### config.mk
export PLATFORM = ihp-sg13g2
export DESIGN_NAME = guess_game_ctrl
export DESIGN_NICKNAME = d
export VERILOG_FILES = /design/src/rtl/guess_game_ctrl_pkg.sv /design/src/rtl/guess_game_ctrl_lfsr8.sv /design/src/rtl/guess_game_ctrl.sv
export SDC_FILE = /design/constraint.sdc
export NUM_CORES = 1
export LEC_CHECK = 0
export BUFFER_PORTS_ARGS = -buffer_cell sg13g2_buf_2
export CORE_MARGIN = 20
export CORE_UTILIZATION = 35
export DETAILED_ROUTE_END_ITERATION = 16
export PLACE_DENSITY = 0.5
export SYNTH_ARGS = -nofsm -noshare
export SYNTH_HDL_FRONTEND = slang
export SYNTH_SLANG_ARGS = --single-unit
### constraint.sdc
create_clock -name clk_50M -period 2.15 [get_ports clk_50M]
set_clock_uncertainty 0.1 [all_clocks]
set_input_delay 0.215 -clock clk_50M [delete_from_list [all_inputs] [get_ports clk_50M]]
set_output_delay 0.215 -clock clk_50M [all_outputs]
set_load 0.01 [all_outputs]
### src/rtl/guess_game_ctrl_pkg.sv
// Shared types and constants for the keypad guessing game controller.
package guess_game_pkg;

    typedef enum logic [2:0] {
        IDLE  = 3'd0,
        ENTRY = 3'd1,
        CHECK = 3'd2,
        WIN   = 3'd3,
        LOSE  = 3'd4
    } state_e;

    localparam logic [3:0] KEY_ENTER = 4'hA;
    localparam logic [3:0] KEY_CLEAR = 4'hB;
    localparam logic [3:0] KEY_NEW   = 4'hF;
    localparam logic [3:0] BLANK     = 4'hF;

    localparam logic [1:0] RES_NONE = 2'b00;
    localparam logic [1:0] RES_LOW  = 2'b01;
    localparam logic [1:0] RES_HIGH = 2'b10;
    localparam logic [1:0] RES_WIN  = 2'b11;

    function automatic logic [7:0] bcd2(input logic [6:0] v);
        return {4'(v / 7'd10), 4'(v % 7'd10)};
    endfunction

endpackage

### src/rtl/guess_game_ctrl_lfsr8.sv
// Free-running 8-bit Fibonacci LFSR, x^8+x^6+x^5+x^4+1.
module lfsr8 #(
    parameter logic [7:0] SEED = 8'hA5
) (
    input  logic       clk_i,
    input  logic       rst_i,
    output logic [7:0] lfsr_o
);

    logic [7:0] lfsr_q;
    logic [7:0] lfsr_d;

    always_comb begin
        lfsr_d = {lfsr_q[6:0], lfsr_q[7] ^ lfsr_q[5] ^ lfsr_q[4] ^ lfsr_q[3]};
    end

    always_ff @(posedge clk_i) begin
        if (rst_i) lfsr_q <= SEED;
        else       lfsr_q <= lfsr_d;
    end

    assign lfsr_o = lfsr_q;

endmodule

### src/rtl/guess_game_ctrl.sv
// Guessing game sequencer: key events in, BCD display data out.
// Define GUESS_HINT_EN to report too-high (10) separately from too-low.
module guess_game_ctrl
    import guess_game_pkg::*;
#(
    parameter int unsigned MAX_TRIES = 10,
    parameter logic [7:0]  SEED      = 8'hA5
) (
    input  logic        clk_50M,
    input  logic        RSTn,
    input  logic        key_valid,
    input  logic [3:0]  key_code,
    output logic [15:0] disp_data,
    output logic [7:0]  tries,
    output logic [1:0]  result,
    output logic [2:0]  state_o,
    output logic        game_over
);

    localparam logic [6:0] MT7 = 7'(MAX_TRIES);

    state_e      state_q, state_d;
    logic [3:0]  tens_q, tens_d;
    logic [3:0]  ones_q, ones_d;
    logic        fresh_q, fresh_d;
    logic [6:0]  tries_q, tries_d;
    logic [1:0]  result_q, result_d;
    logic [6:0]  secret_q, secret_d;
    logic [15:0] disp_q, disp_d;
    logic        over_q, over_d;

    logic [7:0]  lfsr;
    logic        unused_lfsr_msb;
    logic [6:0]  new_secret;
    logic [6:0]  guess_val;
    logic [6:0]  tries_inc;
    logic [1:0]  wrong_res;
    logic        is_digit;

    lfsr8 #(.SEED(SEED)) u_lfsr (
        .clk_i  (clk_50M),
        .rst_i  (RSTn),
        .lfsr_o (lfsr)
    );

    assign unused_lfsr_msb = lfsr[7];
    assign new_secret = (lfsr[6:0] >= 7'd100) ? lfsr[6:0] - 7'd100 : lfsr[6:0];
    assign is_digit   = (key_code <= 4'd9);
    // A blank tens digit counts as zero.
    assign guess_val  = ((tens_q == BLANK) ? 7'd0 : {3'b0, tens_q} * 7'd10)
                      + {3'b0, ones_q};
    assign tries_inc  = (tries_q >= MT7) ? MT7 : tries_q + 7'd1;

`ifdef GUESS_HINT_EN
    assign wrong_res = (guess_val < secret_q) ? RES_LOW : RES_HIGH;
`else
    assign wrong_res = RES_LOW;
`endif

    always_comb begin
        state_d  = state_q;
        tens_d   = tens_q;
        ones_d   = ones_q;
        fresh_d  = fresh_q;
        tries_d  = tries_q;
        result_d = result_q;
        secret_d = secret_q;
        if (state_q == CHECK) begin
            tries_d = tries_inc;
            fresh_d = 1'b1;
            if (guess_val == secret_q) begin
                result_d = RES_WIN;
                state_d  = WIN;
            end else begin
                result_d = wrong_res;
                state_d  = (tries_inc == MT7) ? LOSE : ENTRY;
            end
        end else if (key_valid && key_code == KEY_NEW) begin
            state_d  = ENTRY;
            secret_d = new_secret;
            tens_d   = BLANK;
            ones_d   = BLANK;
            fresh_d  = 1'b0;
            tries_d  = '0;
            result_d = RES_NONE;
        end else if (state_q == ENTRY && key_valid) begin
            unique case (1'b1)
                is_digit: begin
                    tens_d  = fresh_q ? BLANK : ones_q;
                    ones_d  = key_code;
                    fresh_d = 1'b0;
                end
                (key_code == KEY_CLEAR): begin
                    tens_d  = BLANK;
                    ones_d  = BLANK;
                    fresh_d = 1'b0;
                end
                (key_code == KEY_ENTER): begin
                    if (ones_q != BLANK) state_d = CHECK;
                end
                default: ;
            endcase
        end
    end

    // Display is built from next-state values so it lands with the state.
    assign disp_d[15:8] = (state_d == IDLE) ? {BLANK, BLANK} : bcd2(tries_d);
    assign disp_d[7:0]  = (state_d == LOSE) ? bcd2(secret_d) : {tens_d, ones_d};
    assign over_d       = (state_d == WIN) || (state_d == LOSE);

    always_ff @(posedge clk_50M) begin
        if (RSTn) begin
            state_q  <= IDLE;
            tens_q   <= BLANK;
            ones_q   <= BLANK;
            fresh_q  <= 1'b0;
            tries_q  <= '0;
            result_q <= RES_NONE;
            secret_q <= '0;
            disp_q   <= 16'hFFFF;
            over_q   <= 1'b0;
        end else begin
            state_q  <= state_d;
            tens_q   <= tens_d;
            ones_q   <= ones_d;
            fresh_q  <= fresh_d;
            tries_q  <= tries_d;
            result_q <= result_d;
            secret_q <= secret_d;
            disp_q   <= disp_d;
            over_q   <= over_d;
        end
    end

    assign disp_data = disp_q;
    assign tries     = {1'b0, tries_q};
    assign result    = result_q;
    assign state_o   = state_q;
    assign game_over = over_q;

endmodule
**Word level (Yosys, flattened, before mapping)**

Cells that the tools add are included.

- Register bits: 53
- Output and inout bits: 30
- Word-level logic and storage cells: 77

- Reduce and logical (&&, ||, !) cells: 10
- Div/mod/pow operators: 4
- Add/sub/neg operators: 3
- Equal/unequal tests: 11
- Bitwise operators: 3
- Muxes and demuxes: 31
- $lt $le $gt $ge: 3
- Multipliers: 1

Operator list:

| kind | number |
|---|---|
| 7-bit two-way mux | 7 |
| 4-bit two-way mux | 7 |
| 3-bit two-way mux | 7 |
| 4-bit == test, second input constant | 4 |
| 4-bit one-hot mux with 2 select lines | 2 |
| 7-bit by 4-bit divider with 7-bit output, second input constant | 2 |
| 7-bit by 4-bit remainder unit with 7-bit output, second input constant | 2 |
| 8-bit two-way mux | 1 |
| 7-bit by 1-bit adder with 7-bit output, second input constant | 1 |
| 7-bit by 4-bit adder with 7-bit output | 1 |
| 7-bit by 4-bit == test with 1-bit output, second input constant | 1 |
| 7-bit == test | 1 |
| 7-bit by 4-bit >= comparator with 1-bit output, second input constant | 1 |
| 7-bit >= comparator, second input constant | 1 |
| 7-bit subtractor, second input constant | 1 |
| 3-bit by 2-bit == test with 1-bit output, second input constant | 2 |
| 4-bit by 3-bit multiplier with 6-bit output, second input constant | 1 |
| 2-bit two-way mux | 3 |
| 3-bit nonzero test | 2 |
| 4-bit <= comparator, second input constant | 1 |
| 1-bit two-way mux | 4 |
| 4-bit inequality test, second input constant | 1 |
| 2-bit OR reduction | 2 |
| 3-bit by 1-bit == test with 1-bit output, second input constant | 1 |
| 7 further kinds | 10 |

**Depth between registers and ports, before layout**

Gate-level depths: netlist of the first run.

- Word-level depth: 8
- Mapped depth: 14
- Depth with buffers taken out: 9

**Modules after synthesis**

Synthesis of the first run repeated with hierarchy kept, for this count alone.

- Cell total of the unflattened synthesis: 500
- Area, all modules: 6912.5 µm²

By module, submodules not included:

| module | cells an instance | area each (µm²) | instances | sequential area each (µm²) |
|---|---|---|---|---|
| guess_game_ctrl | 473 | 6341.0 | 1 | 2204.5 |
| lfsr8 | 27 | 571.5 | 1 | 391.9 |

**Least setup slack after synthesis of the first run**

OpenSTA, ideal clock, no wires.

- Path kind: input port to flip-flop
- Start: input port key_code[2]
- End: register disp_q[2] (netlist: disp_data[2])
- Setup time: 0.119 ns
- Arrival time: 1.583 ns
- Path slack: 0.349 ns
- Buffers on the path: 4
- Cell stages on the path: 13
- Required time: 1.931 ns
- Cells stage by stage: buf_16 > and3_2 > nand2_1 > buf_4 > or4_1 > buf_2 > a22oi_1 > buf_8 > a21o_2 > nand3_1 > a221oi_1 > nand2b_1 > a21o_1

- Cells in the longest elaborated chain, start to end: 7
- Elaborated cells between the ends (all ways): 18
- Those cells by class: div (1); order compare (1); eq/ne (4); mux (11); reduce/logical (1)

Ends and longest elaborated chain:

| item | RTL line | source |
|---|---|---|
| start, declared | guess_game_ctrl.sv:12 | `input logic [3:0] key_code,` |
| parallel branches: the longest is 6 deep, another holds 7-bit by 4-bit remainder unit with 7-bit output | - |  |
| 8-bit two-way mux (*) | guess_game_ctrl.sv:108 | `assign disp_d[7:0] = (state_d == LOSE) ? bcd2(secret_d) : {tens_d, ones_d};` |
| end signal, assigned | guess_game_ctrl.sv:130 | `disp_q <= disp_d;` |
| end, declared | guess_game_ctrl.sv:29 | `logic [15:0] disp_q, disp_d;` |

Mark *: on every way between the ends.
A chain may end at the register's enable or synchronous reset.

**Worst setup path in the final report of the first run**

- Start: register state_q[1] (netlist: state_o[1])
- End: register disp_q[2] (netlist: disp_data[2])

- Cells in the longest elaborated chain, start to end: 7
- Elaborated cells between the ends (all ways): 15
- Those cells by class: div (1); eq/ne (3); mux (10); reduce/logical (1)

Ends and longest elaborated chain:

| item | RTL line | source |
|---|---|---|
| start, declared | guess_game_ctrl.sv:22 | `state_e state_q, state_d;` |
| start signal, assigned | guess_game_ctrl.sv:123 | `state_q <= state_d;` |
| parallel branches: the longest is 6 deep, another holds 7-bit by 4-bit remainder unit with 7-bit output | - |  |
| 8-bit two-way mux (*) | guess_game_ctrl.sv:108 |  |

Marks and branches as above.

==> summary.txt, run 1 <==
==================================================================================
CTS root buf                                                          sg13g2_buf_8
Placed cell areas                                                        7540 um^2
LEAKAGE                                                                     739 nW
Max transition margin                                                        0.833
Top-Level Pins                                                                  37
Max-fanout violation count                                                       0
Fraction of power consumed by the clock network                              0.287
Clock period minus worst slack                                             1.95 ns
Post-synthesis cell type count                                                  39
Fill cell instance count of the final layout                                 1,266
Crit Path Category                                                         reg2reg
Total power of the final layout                                            1.97 mW
Aggregate global-route resource usage                                       0.0607
Beginning of the worst register-to-register path                        state_o[1]
Tightest hold margin                                                      0.208 ns
Number of hold violations in the final report                                    0
Maximum clock insertion buffer count                                             2
Netlist area before placement                                            7040 um^2
Clock tree from TritonCTS                                                     done
Die Height                                                                  182 um
Routability Congestion                                                       0.475
Complex-gate fraction of the synthesized area                                0.213
Worst voltage drop across the vdd grid                                   0.00435 V
Worst setup slack after layout                                            0.198 ns
Die span in x                                                               182 um
Number of vias after detailed routing                                        3,730
NumNets Final                                                                  609
Slew of the pin with the lowest slew margin                               0.418 ns
Net switching component of the power                                      0.326 mW
Total wire length after detailed routing                                   14.8 mm
Number of cells after detailed placement                                       588
Total iterations of the first detailed-routing run                               4
Drt drc                                                                          0
CTS sink cnt                                                                    53
Hold buffer count at CTS                                                         0
Via count of the first global-routing pass                                   3,677
Well-tap cell count                                                              0
Setup TNS                                                                     0 ns
Sequential cell area                                                     2600 um^2
Internal power                                                             1.64 mW
Area of combinational cells with multiple inputs                         3760 um^2
Unrepaired setup endpoints after global routing                                 no
Number of nets with antenna violations after detailed routing                    0
Startpoint kind of the worst setup timing path                                flop
Synthesis Warnings                                                               1
Worst Setup End Kind                                                          flop
Area inside the core boundary                                          19,300 um^2
Reg clk slew, reported paths                                               0.03 ns
Post-route insts no fill                                                       603
Fraction of power spent switching nets                                       0.166
Worst Hold Launch                                                        result[1]
Count of state elements after synthesis                                         53
Run status                                                            finished clean
Area grow syn2layout                                                         10.7%
CP required                                                                2.11 ns
Sequential-to-total area share from yosys stat                               0.369
Setup WS pre-CTS                                                         0.0969 ns
Synthesized netlist cell count                                                 507
DPL Wire Length                                                            11.9 mm
Main combinational cell family by area after synthesis                simple AND/OR/NAND/NOR gates
Number of antenna violations at the first check in global routing                0
Xor and xnor fraction of the mapped netlist area                            0.0412
Number of levels in the clock H-tree                                             3
Kind of path behind the tightest hold check                                reg2reg
N_diodes                                                                         0
Pins Over Slew Limit                                                             0
Portion of netlist area occupied by mux cells                               0.0180
PwrDens                                                                252 nW/um^2
Fin crit share                                                               0.908
CP Max Fanout                                                                    7
Final count of negative-setup-slack endpoints                                    0
I/O Buffers                                                                     35
Wire length of the first global-routing pass                               23.2 mm
Share of final-layout standard cells stronger than drive strength 1          0.103
Portion of total power attributed to combinational logic                     0.051
Maximum number of pins on one net before global-route repair                     9
Starting density of the core                                                 0.365
Primary FF master, synth                                              sg13g2_dfrbpq_1
Clock latency of the later-clocked register in the worst-skew pair         0.18 ns
Detail-routed net length per standard cell                                 24.5 um
1st-iter DRT viols                                                             202
Arrival time of the worst setup path                                       1.92 ns
Top achievable clock speed                                                 512 MHz
Crit path launch                                                        state_o[1]
Sequential power share                                                       0.662
Row Count                                                                       36
Num CTS Buffers                                                                  9
Die area                                                               33,100 um^2
Mean number of vias per cell                                                  6.19
Mean area per synthesized cell                                           13.9 um^2
Max-cap violation count                                                          0
Share of synthesized cell area in and, or, nand and nor gates                0.262
Final design utilization                                                     0.404
Total congestion overflow after global routing                                   0
Finished layout cell area                                                7790 um^2
==================================================================================
flip-flops by register name, summed over array words and instances (netlist names):
| name | cells |
|---|---|
| state_o | 3 |
| ones_q | 4 |
| result | 2 |
| game_over | 1 |
| tries_q | 7 |
| u_lfsr.lfsr_o | 8 |
| tens_q | 4 |
| secret_q | 7 |
| fresh_q | 1 |
| disp_data | 16 |
path summary, 6_finish.rpt:
| path | to | slack, ns | cells past startpoint |
|---|---|---|---|
| worst max-delay path | disp_data[2] | 0.20 | 10 |
| worst min register to register | result[1] | 0.21 | 2 |
| worst max register to register | disp_data[2] | 0.20 | 10 |
| worst min-delay path | result[1] | 0.21 | 2 |
critical path: stages, from the launching register on:
cell and delay [ns]:
sg13g2_dfrbpq_1 0.17, sg13g2_nor2b_1 0.21, sg13g2_nand2_2 0.18, sg13g2_buf_8 0.12, sg13g2_a21o_1 0.18, sg13g2_a22oi_1 0.26, sg13g2_a22oi_1 0.10, sg13g2_and3_1 0.12
sg13g2_a221oi_1 0.19, sg13g2_nand2b_1 0.09, sg13g2_a21o_1 0.11
kinds of logic (layout without fill, tap and decap cells):
kind of cell | after synthesis | after routing
flops | 53 | 53
buf+inv | 72 | 116
xor+xnor | 20 | 20
mux | 7 | 7
simple gates | 207 | 207
compound gates | 146 | 146
other cells | 2 | 54
what timing repair did:
item                       CTS  global route
gates resized for setup      0             2
setup endpoints to repair    0             6
setup buffers                0             3
placed cells by master, fill, tap and decap left out, types with 3 or more instances in the layout:
cell	instances
sg13g2_a21o_1	18
sg13g2_a21oi_1	47
sg13g2_a21oi_2	3
sg13g2_a221oi_1	10
sg13g2_a22oi_1	18
sg13g2_and2_1	14
sg13g2_and3_1	4
sg13g2_and4_1	4
sg13g2_buf_1	45
sg13g2_buf_2	40
sg13g2_buf_8	10
sg13g2_dfrbpq_1	52
sg13g2_inv_1	21
sg13g2_mux2_1	7
sg13g2_nand2_1	38
sg13g2_nand2b_1	6
sg13g2_nand3_1	23
sg13g2_nand4_1	7
sg13g2_nor2_1	41
sg13g2_nor2b_1	13
sg13g2_nor3_1	28
sg13g2_nor4_1	4
sg13g2_o21ai_1	49
sg13g2_or2_1	10
sg13g2_or4_1	4
sg13g2_tiehi	53
sg13g2_xnor2_1	14
sg13g2_xor2_1	6
power by group through the flow:
stage	Combinational [mW]	Clock [mW]	Sequential, mW
floorplan	0.0866	0	1.31
finish	0.100	0.565	1.30
CTS	0.0990	0.586	1.30
global route	0.113	0.622	1.30
global placement	0.0982	0	1.31
detailed placement	0.0986	0	1.31
metal layers:
layer	routed length, um	GRT usage	part of all wire
Metal4	321	0	0.022
Metal5	0	0	0
Metal3	6950	0.102	0.47
Metal2	7510	0.145	0.51
cells in the mapped netlist, types with 2 or more instances:
| master | number | area share |
|---|---|---|
| sg13g2_nand3b_1 | 2 | 0.0036 |
| sg13g2_nor4_1 | 4 | 0.0062 |
| sg13g2_xnor2_1 | 14 | 0.029 |
| sg13g2_nand4_1 | 7 | 0.011 |
| sg13g2_a221oi_1 | 10 | 0.021 |
| sg13g2_buf_1 | 24 | 0.025 |
| sg13g2_mux2_1 | 7 | 0.018 |
| sg13g2_and2_1 | 14 | 0.018 |
| sg13g2_nor2_1 | 41 | 0.042 |
| sg13g2_a21oi_2 | 3 | 0.0062 |
| sg13g2_nand3_1 | 23 | 0.030 |
| sg13g2_xor2_1 | 6 | 0.012 |
| sg13g2_and4_1 | 4 | 0.0082 |
| sg13g2_dfrbpq_1 | 53 | 0.37 |
| sg13g2_and2_2 | 2 | 0.0031 |
| sg13g2_nor2b_1 | 13 | 0.017 |
| sg13g2_buf_8 | 3 | 0.010 |
| sg13g2_or4_1 | 4 | 0.0082 |
| sg13g2_buf_4 | 8 | 0.016 |
| sg13g2_a22oi_1 | 18 | 0.028 |
| sg13g2_nand2_1 | 38 | 0.039 |
| sg13g2_buf_2 | 18 | 0.023 |
| sg13g2_or2_1 | 10 | 0.013 |
| sg13g2_and3_1 | 4 | 0.0072 |
| sg13g2_nand2b_1 | 6 | 0.0077 |
| sg13g2_o21ai_1 | 49 | 0.063 |
| sg13g2_inv_1 | 18 | 0.014 |
| sg13g2_a21o_1 | 18 | 0.032 |
| sg13g2_nor3_1 | 28 | 0.036 |
| sg13g2_or3_1 | 2 | 0.0036 |
| sg13g2_nand2_2 | 2 | 0.0031 |
| sg13g2_a21oi_1 | 47 | 0.061 |
area by class of cell:
| cell class | instances | share of cell area |
|---|---|---|
| multi-input cells | 380 | 0.483 |
| flip-flops and latches | 53 | 0.333 |
| repair buffers | 86 | 0.0915 |
| tie cells | 54 | 0.0503 |
| clock buffers | 9 | 0.0272 |
| inverters | 18 | 0.0126 |
| clock inverters | 3 | 0.00210 |
Note: power is estimated with default switching activity, not from simulation.
==> run 2: changes to the inputs <==
--- a/config.mk
+++ b/config.mk
@@ -9,7 +9,7 @@
 export CORE_MARGIN = 20
 export CORE_UTILIZATION = 35
 export DETAILED_ROUTE_END_ITERATION = 16
-export PLACE_DENSITY = 0.5
+export PLACE_DENSITY = 0.52
 export SYNTH_ARGS = -nofsm -noshare
 export SYNTH_HDL_FRONTEND = slang
 export SYNTH_SLANG_ARGS = --single-unit
==> constraint.sdc (replaced) <==
create_clock -name clk_50M -period 1.58 [get_ports clk_50M]
set_clock_uncertainty 0.1 [all_clocks]
set_input_delay 0.158 -clock clk_50M [delete_from_list [all_inputs] [get_ports clk_50M]]
set_output_delay 0.158 -clock clk_50M [all_outputs]
set_load 0.01 [all_outputs]
==> run 2 against run 1 <==
Against the previous run:
- the flow now finishes with violations (negative setup slack)
- register-to-register slack worse by 0.35 ns
- total power grew 40%
- non-clock buffer count rose by 143
- flip-flop and latch count did not move
- sequential share of layout area shrank 5.0 points
- routed wire length up 11%
- critical path depth is 1 higher
- cell count grew 24%
- maximum frequency grew 13%
- worst setup slack lost 0.35 ns
- critical endpoint is now state_o[1]
==> summary.txt, run 2 (synthesis gave the netlist of run 1 again) <==
====================================================================================
Total routed wire length on the Metal2 layer                                 8.86 mm
CTS sink cnt                                                                      53
Fraction of power consumed by the clock network                                0.296
Final count of negative-setup-slack endpoints                                     16
Total wire length after detailed routing                                     16.5 mm
CP Cell Sequence                                                        buf_2 > nor2b_1 > mux2_1 > a221oi_1 > a21o_1 > mux2_1 > or4_1 > buf_2 > o21ai_1 > buf_1 > nor2b_1
CP Max Fanout                                                                      6
Area inside the core boundary                                            19,300 um^2
Fraction of power spent switching nets                                         0.172
Crit Path Category                                                           reg2reg
Wire length of the first global-routing pass                                 26.0 mm
Worst reg-to-reg setup slack                                                -0.15 ns
Via count of the first global-routing pass                                     4,244
Row Count                                                                         36
Top-Level Pins                                                                    37
Startpoint kind of the worst setup timing path                                  flop
Top achievable clock speed                                                   577 MHz
Number of hold violations in the final report                                      0
Violated checks                                                         negative setup slack
Number of antenna violations at the first check in global routing                  0
Area grow syn2layout                                                           30.5%
Die Height                                                                    182 um
Starting density of the core                                                   0.365
Worst setup slack after layout                                             -0.154 ns
Pins Over Slew Limit                                                               0
Post-route insts no fill                                                         750
Worst Setup End Kind                                                            flop
Worst Hold Launch                                                               RSTn
Count of buffering cells on the critical path with inverters included              3
Slew of the pin with the lowest slew margin                                 0.294 ns
Routability Congestion                                                         0.482
Run status                                                              finished, violations left
Number of nets with antenna violations after detailed routing                      0
Clock tree from TritonCTS                                                       done
Beginning of the worst register-to-register path                           tens_q[0]
Most common library cell in the layout ignoring fill and taps           sg13g2_buf_1
Portion of total power attributed to combinational logic                       0.063
Unrepaired setup endpoints after global routing                                  yes
Number of flip-flops under the largest register name                              16
Fin crit share                                                                  1.10
Drt drc                                                                            0
Max-cap violation count                                                            0
Cell with the largest stage delay on the worst path                     sg13g2_or4_1
Most frequent cells in the layout                                       sg13g2_buf_1 (157), sg13g2_buf_2 (65), sg13g2_tiehi (53)
Clock latency of the later-clocked register in the worst-skew pair           0.18 ns
Hold-critical path endpoint                                                ones_q[2]
Detail Route Metal3 WL                                                       7.31 mm
Total iterations of the first detailed-routing run                                 4
Aggregate global-route resource usage                                         0.0668
Sequential power share                                                         0.641
Sum of Metal4 wire segment lengths after detailed routing                     300 um
Well-tap cell count                                                                0
1st-iter DRT viols                                                               218
Arrival time of the worst setup path                                         1.67 ns
NumNets Final                                                                    752
CTS root buf                                                            sg13g2_buf_8
Number of levels in the clock H-tree                                               3
Mean number of vias per cell                                                    5.66
Max transition margin                                                          0.883
Worst voltage drop across the vdd grid                                     0.00893 V
Number of cells after detailed placement                                         710
Tightest hold margin                                                        0.150 ns
Num CTS Buffers                                                                    9
Reg clk slew, reported paths                                                 0.03 ns
I/O Buffers                                                                       35
LEAKAGE                                                                       662 nW
Maximum clock insertion buffer count                                               2
Worst flop-to-flop path endpoint                                          state_o[1]
Detail-routed net length per standard cell                                   22.0 um
Share of final-layout standard cells stronger than drive strength 1            0.183
CP required                                                                  1.52 ns
PwrDens                                                                  300 nW/um^2
Die span in x                                                                 182 um
Net switching component of the power                                        0.475 mW
Maximum number of pins on one net before global-route repair                       9
Worst hold path depth                                                              3
Internal power                                                               2.28 mW
Kind of path behind the tightest hold check                                   in2reg
Die area                                                                 33,100 um^2
Cell class contributing the biggest share of worst-path delay           simple AND/OR/NAND/NOR gates
DPL Wire Length                                                              13.2 mm
Clock period minus worst slack                                               1.73 ns
Worst-case reg-to-reg path depth                                                  11
Number of vias after detailed routing                                          4,247
Total congestion overflow after global routing                                     0
Max-fanout violation count                                                         0
Stage delay of the slowest cell on the critical path                         0.23 ns
N_diodes                                                                           0
====================================================================================
run 2: layout make-up:
class	count	area (um^2)
repair buffers	229	1930
flip-flops and latches	53	2610
fillers	1233	10100
inverters	18	103
multi-input cells	380	3900
clock inverters	3	16.3
tie cells	54	392
clock buffers	13	241
run 2: stage by stage:
step	worst slack, ns	area, um^2	power [mW]	setup TNS [ns]	util
floorplan	-0.130	7470	1.90	-0.893	-
global placement	-0.343	8530	1.95	-2.50	0.443
detailed placement	-0.303	8530	1.95	-3.39	0.443
CTS	-0.170	9040	2.78	-1.45	0.469
global route	-0.278	9190	2.86	-3.41	0.477
finish	-0.154	9190	2.76	-1.53	0.477
run 2: worst max path at each step:
stage,startpoint,endpoint,cells after the start
3_3_place_gp,tens_q[3],game_over,11
6_report,tens_q[0],state_o[1],11
4_1_cts,tens_q[1],game_over,10
5_1_grt,tens_q[1],game_over,11
2_1_floorplan,key_code[2],disp_data[2],12
3_5_place_dp,tens_q[3],game_over,11
run 2: worst min-delay path: stages:
cell and delay [ns]:
sg13g2_buf_2 0.08, sg13g2_nor2_1 0.05, sg13g2_o21ai_1 0.07
run 2: layer usage:
metal   track usage  vias up  share of wire
Metal2        0.165     1906           0.54
Metal1            -     2239              -
Metal5            0        -        0.00018
Metal3        0.109      100           0.44
Metal4            0        2          0.018
run 2: power groups by stage:
stage	clock network, mW	registers [mW]	logic, mW
floorplan	0	1.78	0.120
global placement	0	1.78	0.165
detailed placement	0	1.78	0.166
CTS	0.842	1.77	0.168
global route	0.900	1.77	0.194
finish	0.816	1.77	0.174
run 2: what timing repair did:
item | in CTS | in global routing
hold buffers | 0 | 0
gates resized for setup | 32 | 24
pin swaps | 23 | 19
setup buffers | 17 | 9
endpoints found under the setup margin | 17 | 18
==> run 3: changes to the inputs <==
--- a/config.mk
+++ b/config.mk
@@ -5,11 +5,13 @@
 export SDC_FILE = /design/constraint.sdc
 export NUM_CORES = 1
 export LEC_CHECK = 0
+export ABC_AREA = 1
 export BUFFER_PORTS_ARGS = -buffer_cell sg13g2_buf_2
 export CORE_MARGIN = 20
 export CORE_UTILIZATION = 35
 export DETAILED_ROUTE_END_ITERATION = 16
-export PLACE_DENSITY = 0.52
+export GPL_ROUTABILITY_DRIVEN = 0
+export PLACE_DENSITY = 0.53
 export SYNTH_ARGS = -nofsm -noshare
 export SYNTH_HDL_FRONTEND = slang
 export SYNTH_SLANG_ARGS = --single-unit
==> constraint.sdc (replaced) <==
create_clock -name clk_50M -period 1.58 [get_ports clk_50M]
set_clock_uncertainty 0.1 [all_clocks]
set_input_delay 0 -clock clk_50M [delete_from_list [all_inputs] [get_ports clk_50M]]
set_output_delay 0 -clock clk_50M [all_outputs]
set_load 0.01 [all_outputs]
==> run 3 against run 2 <==
Against the previous run:
- the run still ends with negative setup slack unresolved
- global-route usage decreased by 0.87 points
- clock power down 33%
- flip-flop and latch count stayed put
==> summary.txt, run 3 <==
====================================================================================
Run status                                                              finished, violations left
Violated checks                                                         negative setup slack
Count of state elements after synthesis                                           53
Synthesis Warnings                                                                 1
Number of cells after detailed placement                                         611
LEAKAGE                                                                       475 nW
Well-tap cell count                                                                0
Cell with the most instances on the worst path                          sg13g2_nand2_2
Primary FF master, synth                                                sg13g2_dfrbpq_1
Netlist area before placement                                              5560 um^2
Kind of path behind the tightest hold check                                   in2reg
CP required                                                                  1.60 ns
Drt drc                                                                            0
CTS root buf                                                            sg13g2_buf_4
CP Max Fanout                                                                      5
Metal4 Usage GRT                                                                   0
Wire length of the first global-routing pass                                 18.6 mm
Crit path launch                                                           tens_q[2]
Cell types with the highest counts after synthesis                      sg13g2_nand2_1 (67), sg13g2_dfrbpq_1 (53), sg13g2_nor2_1 (43), sg13g2_inv_1 (38), sg13g2_nand2_2 (24)
Fraction of power consumed by the clock network                                0.221
Number of flip-flops under the largest register name                              16
Sequential power share                                                         0.706
Worst Setup End Kind                                                            flop
Number of antenna violations at the first check in global routing                  0
Maximum clock insertion buffer count                                               2
CTS sink cnt                                                                      53
Clock latency of the later-clocked register in the worst-skew pair           0.24 ns
Fin crit share                                                                  1.31
Slew of the pin with the lowest slew margin                                 0.228 ns
Unrepaired setup endpoints after global routing                                  yes
Stage delay of the slowest cell on the critical path                         0.20 ns
Clock tree from TritonCTS                                                       done
Synthesized netlist cell count                                                   386
Starting density of the core                                                   0.365
DPL Wire Length                                                              9.25 mm
Clock period minus worst slack                                               2.06 ns
Pins Over Slew Limit                                                               0
Beginning of the worst register-to-register path                           tens_q[2]
Mean number of vias per cell                                                    4.68
Startpoint kind of the worst setup timing path                                  flop
Most frequent cell after synthesis                                      sg13g2_nand2_1
Net switching component of the power                                        0.422 mW
Fraction of power spent switching nets                                         0.170
Total iterations of the first detailed-routing run                                 4
Internal power                                                               2.06 mW
Top-Level Pins                                                                    37
PwrDens                                                                  312 nW/um^2
Reg clk slew, reported paths                                                 0.05 ns
Aggregate global-route resource usage                                         0.0581
Top achievable clock speed                                                   484 MHz
Num CTS Buffers                                                                    9
NumNets Final                                                                    672
Maximum number of pins on one net before global-route repair                       9
Count of buffering cells on the critical path with inverters included              1
Arrival time of the worst setup path                                         2.08 ns
Number of nets with antenna violations after detailed routing                      0
I/O Buffers                                                                       35
Portion of total power attributed to combinational logic                       0.073
Number of vias after detailed routing                                          3,130
Worst voltage drop across the vdd grid                                     0.00675 V
Max transition margin                                                          0.909
Post-synthesis cell type count                                                    33
Post-route insts no fill                                                         669
Most frequent cells in the layout                                       sg13g2_buf_1 (177), sg13g2_tiehi (53), sg13g2_dfrbpq_1 (49)
Share of final-layout standard cells stronger than drive strength 1            0.215
CP Cell Sequence                                                        nand2_2 > o21ai_1 > xnor2_1 > buf_1 > xnor2_1 > xor2_1 > nand4_1 > nor3_2 > nand2_2 > a22oi_1 > nor2_2 > a21oi_2 > nor2b_1 > nand2_2
Row Count                                                                         32
Top cell type by total area after synthesis                             sg13g2_dfrbpq_1
Cell with the largest stage delay on the worst path                     sg13g2_dfrbpq_2
N_diodes                                                                           0
Setup TNS                                                                   -7.67 ns
Number of levels in the clock H-tree                                               3
Area inside the core boundary                                            15,200 um^2
Die Height                                                                    166 um
Final count of negative-setup-slack endpoints                                     21
Die area                                                                 27,600 um^2
Max-fanout violation count                                                         0
Number of hold violations in the final report                                      0
Via count of the first global-routing pass                                     3,175
Cell class contributing the biggest share of worst-path delay           simple AND/OR/NAND/NOR gates
Area grow syn2layout                                                           43.4%
Worst setup slack after layout                                             -0.485 ns
Max-cap violation count                                                            0
Crit Path Category                                                           reg2reg
Most common library cell in the layout ignoring fill and taps           sg13g2_buf_1
Metal3 Usage GRT                                                              0.0972
1st-iter DRT viols                                                               122
Sequential-to-total area share from yosys stat                                 0.467
Detail-routed net length per standard cell                                   17.7 um
Total congestion overflow after global routing                                     0
Synth top area share                                                           0.467
Tightest hold margin                                                       0.0858 ns
Mean area per synthesized cell                                             14.4 um^2
Total wire length after detailed routing                                     11.8 mm
Busiest layer in global routing                                               Metal2
Die span in x                                                                 166 um
GR Util Metal2                                                                 0.140
Area contributors post-synth                                            sg13g2_dfrbpq_1 (47%), sg13g2_nand2_1 (8.7%), sg13g2_nor2_1 (5.6%), sg13g2_nand2_2 (4.7%), sg13g2_inv_1 (3.7%)
Worst Hold Launch                                                        key_code[1]
====================================================================================
run 3: cell count changes after synthesis, sizes merged, moves of 11 or more:
cell / change
nand2: +51
or2: -11
buf: -49
o21ai: -27
inv: +27
nor3: -19
a22oi: -16
a21oi: -27
a21o: -14
and2: -15
run 3: path summary, 6_finish.rpt:
check                           slack (ns)               end  cells past startpoint
worst max-delay path                 -0.48     disp_data[10]                     14
worst min-delay path                  0.09         ones_q[1]                      6
worst max register to register       -0.48     disp_data[10]                     14
worst min register to register        0.18  u_lfsr.lfsr_o[1]                      1
run 3: tightest hold or removal path: cells and delay by family:
kind	cells	cell delay, ns
AOI/OAI and AO/OA	2	0.15
and+or+nand+nor	2	0.10
buffers and inverters	2	0.13
run 3: what timing repair did:
item	CTS	global route
endpoints found under the setup margin	21	21
hold buffers	2	0
pin swaps	30	30
gates resized for setup	27	17
setup buffers	35	14
hold endpoints to repair	10	0
run 3: power groups by stage:
stage | Sequential [mW] | Combinational, mW | Clock [mW]
floorplan | 1.78 | 0.0959 | 0
global placement | 1.78 | 0.160 | 0
detailed placement | 1.78 | 0.162 | 0
CTS | 1.76 | 0.174 | 0.575
global route | 1.75 | 0.205 | 0.618
finish | 1.76 | 0.182 | 0.549
run 3: cell type report:
class,instances,area [um^2]
fillers,977,7240
multi-input cells,281,2780
flip-flops and latches,53,2600
repair buffers,221,1760
tie cells,54,392
inverters,45,270
clock buffers,12,152
clock inverters,3,16.3
run 3: logic make-up after synthesis:
logic type      Yosys count  synth area share
simple gates            208             0.325
flops                    53             0.467
compound gates           53            0.0963
buf+inv                  50            0.0571
xor+xnor                 20            0.0522
other cells               2           0.00261
run 3: metrics by stage:
step / instance area [um^2] / power (mW) / utilization / setup WS [ns]
2_1_floorplan: 5970 / 1.88 / - / -0.234
3_3_place_gp: 7290 / 1.94 / 0.479 / -0.352
3_5_place_dp: 7290 / 1.94 / 0.479 / -0.430
4_1_cts: 7810 / 2.50 / 0.514 / -0.385
5_1_grt: 7970 / 2.58 / 0.524 / -0.616
6_report: 7970 / 2.49 / 0.524 / -0.485
run 3: metal layers:
metal   wire length, um  vias to the layer above
Metal1                -                     1778
Metal2             6390                     1316
Metal3             5280                       36
Metal4              160                        0
Metal5                0                        -
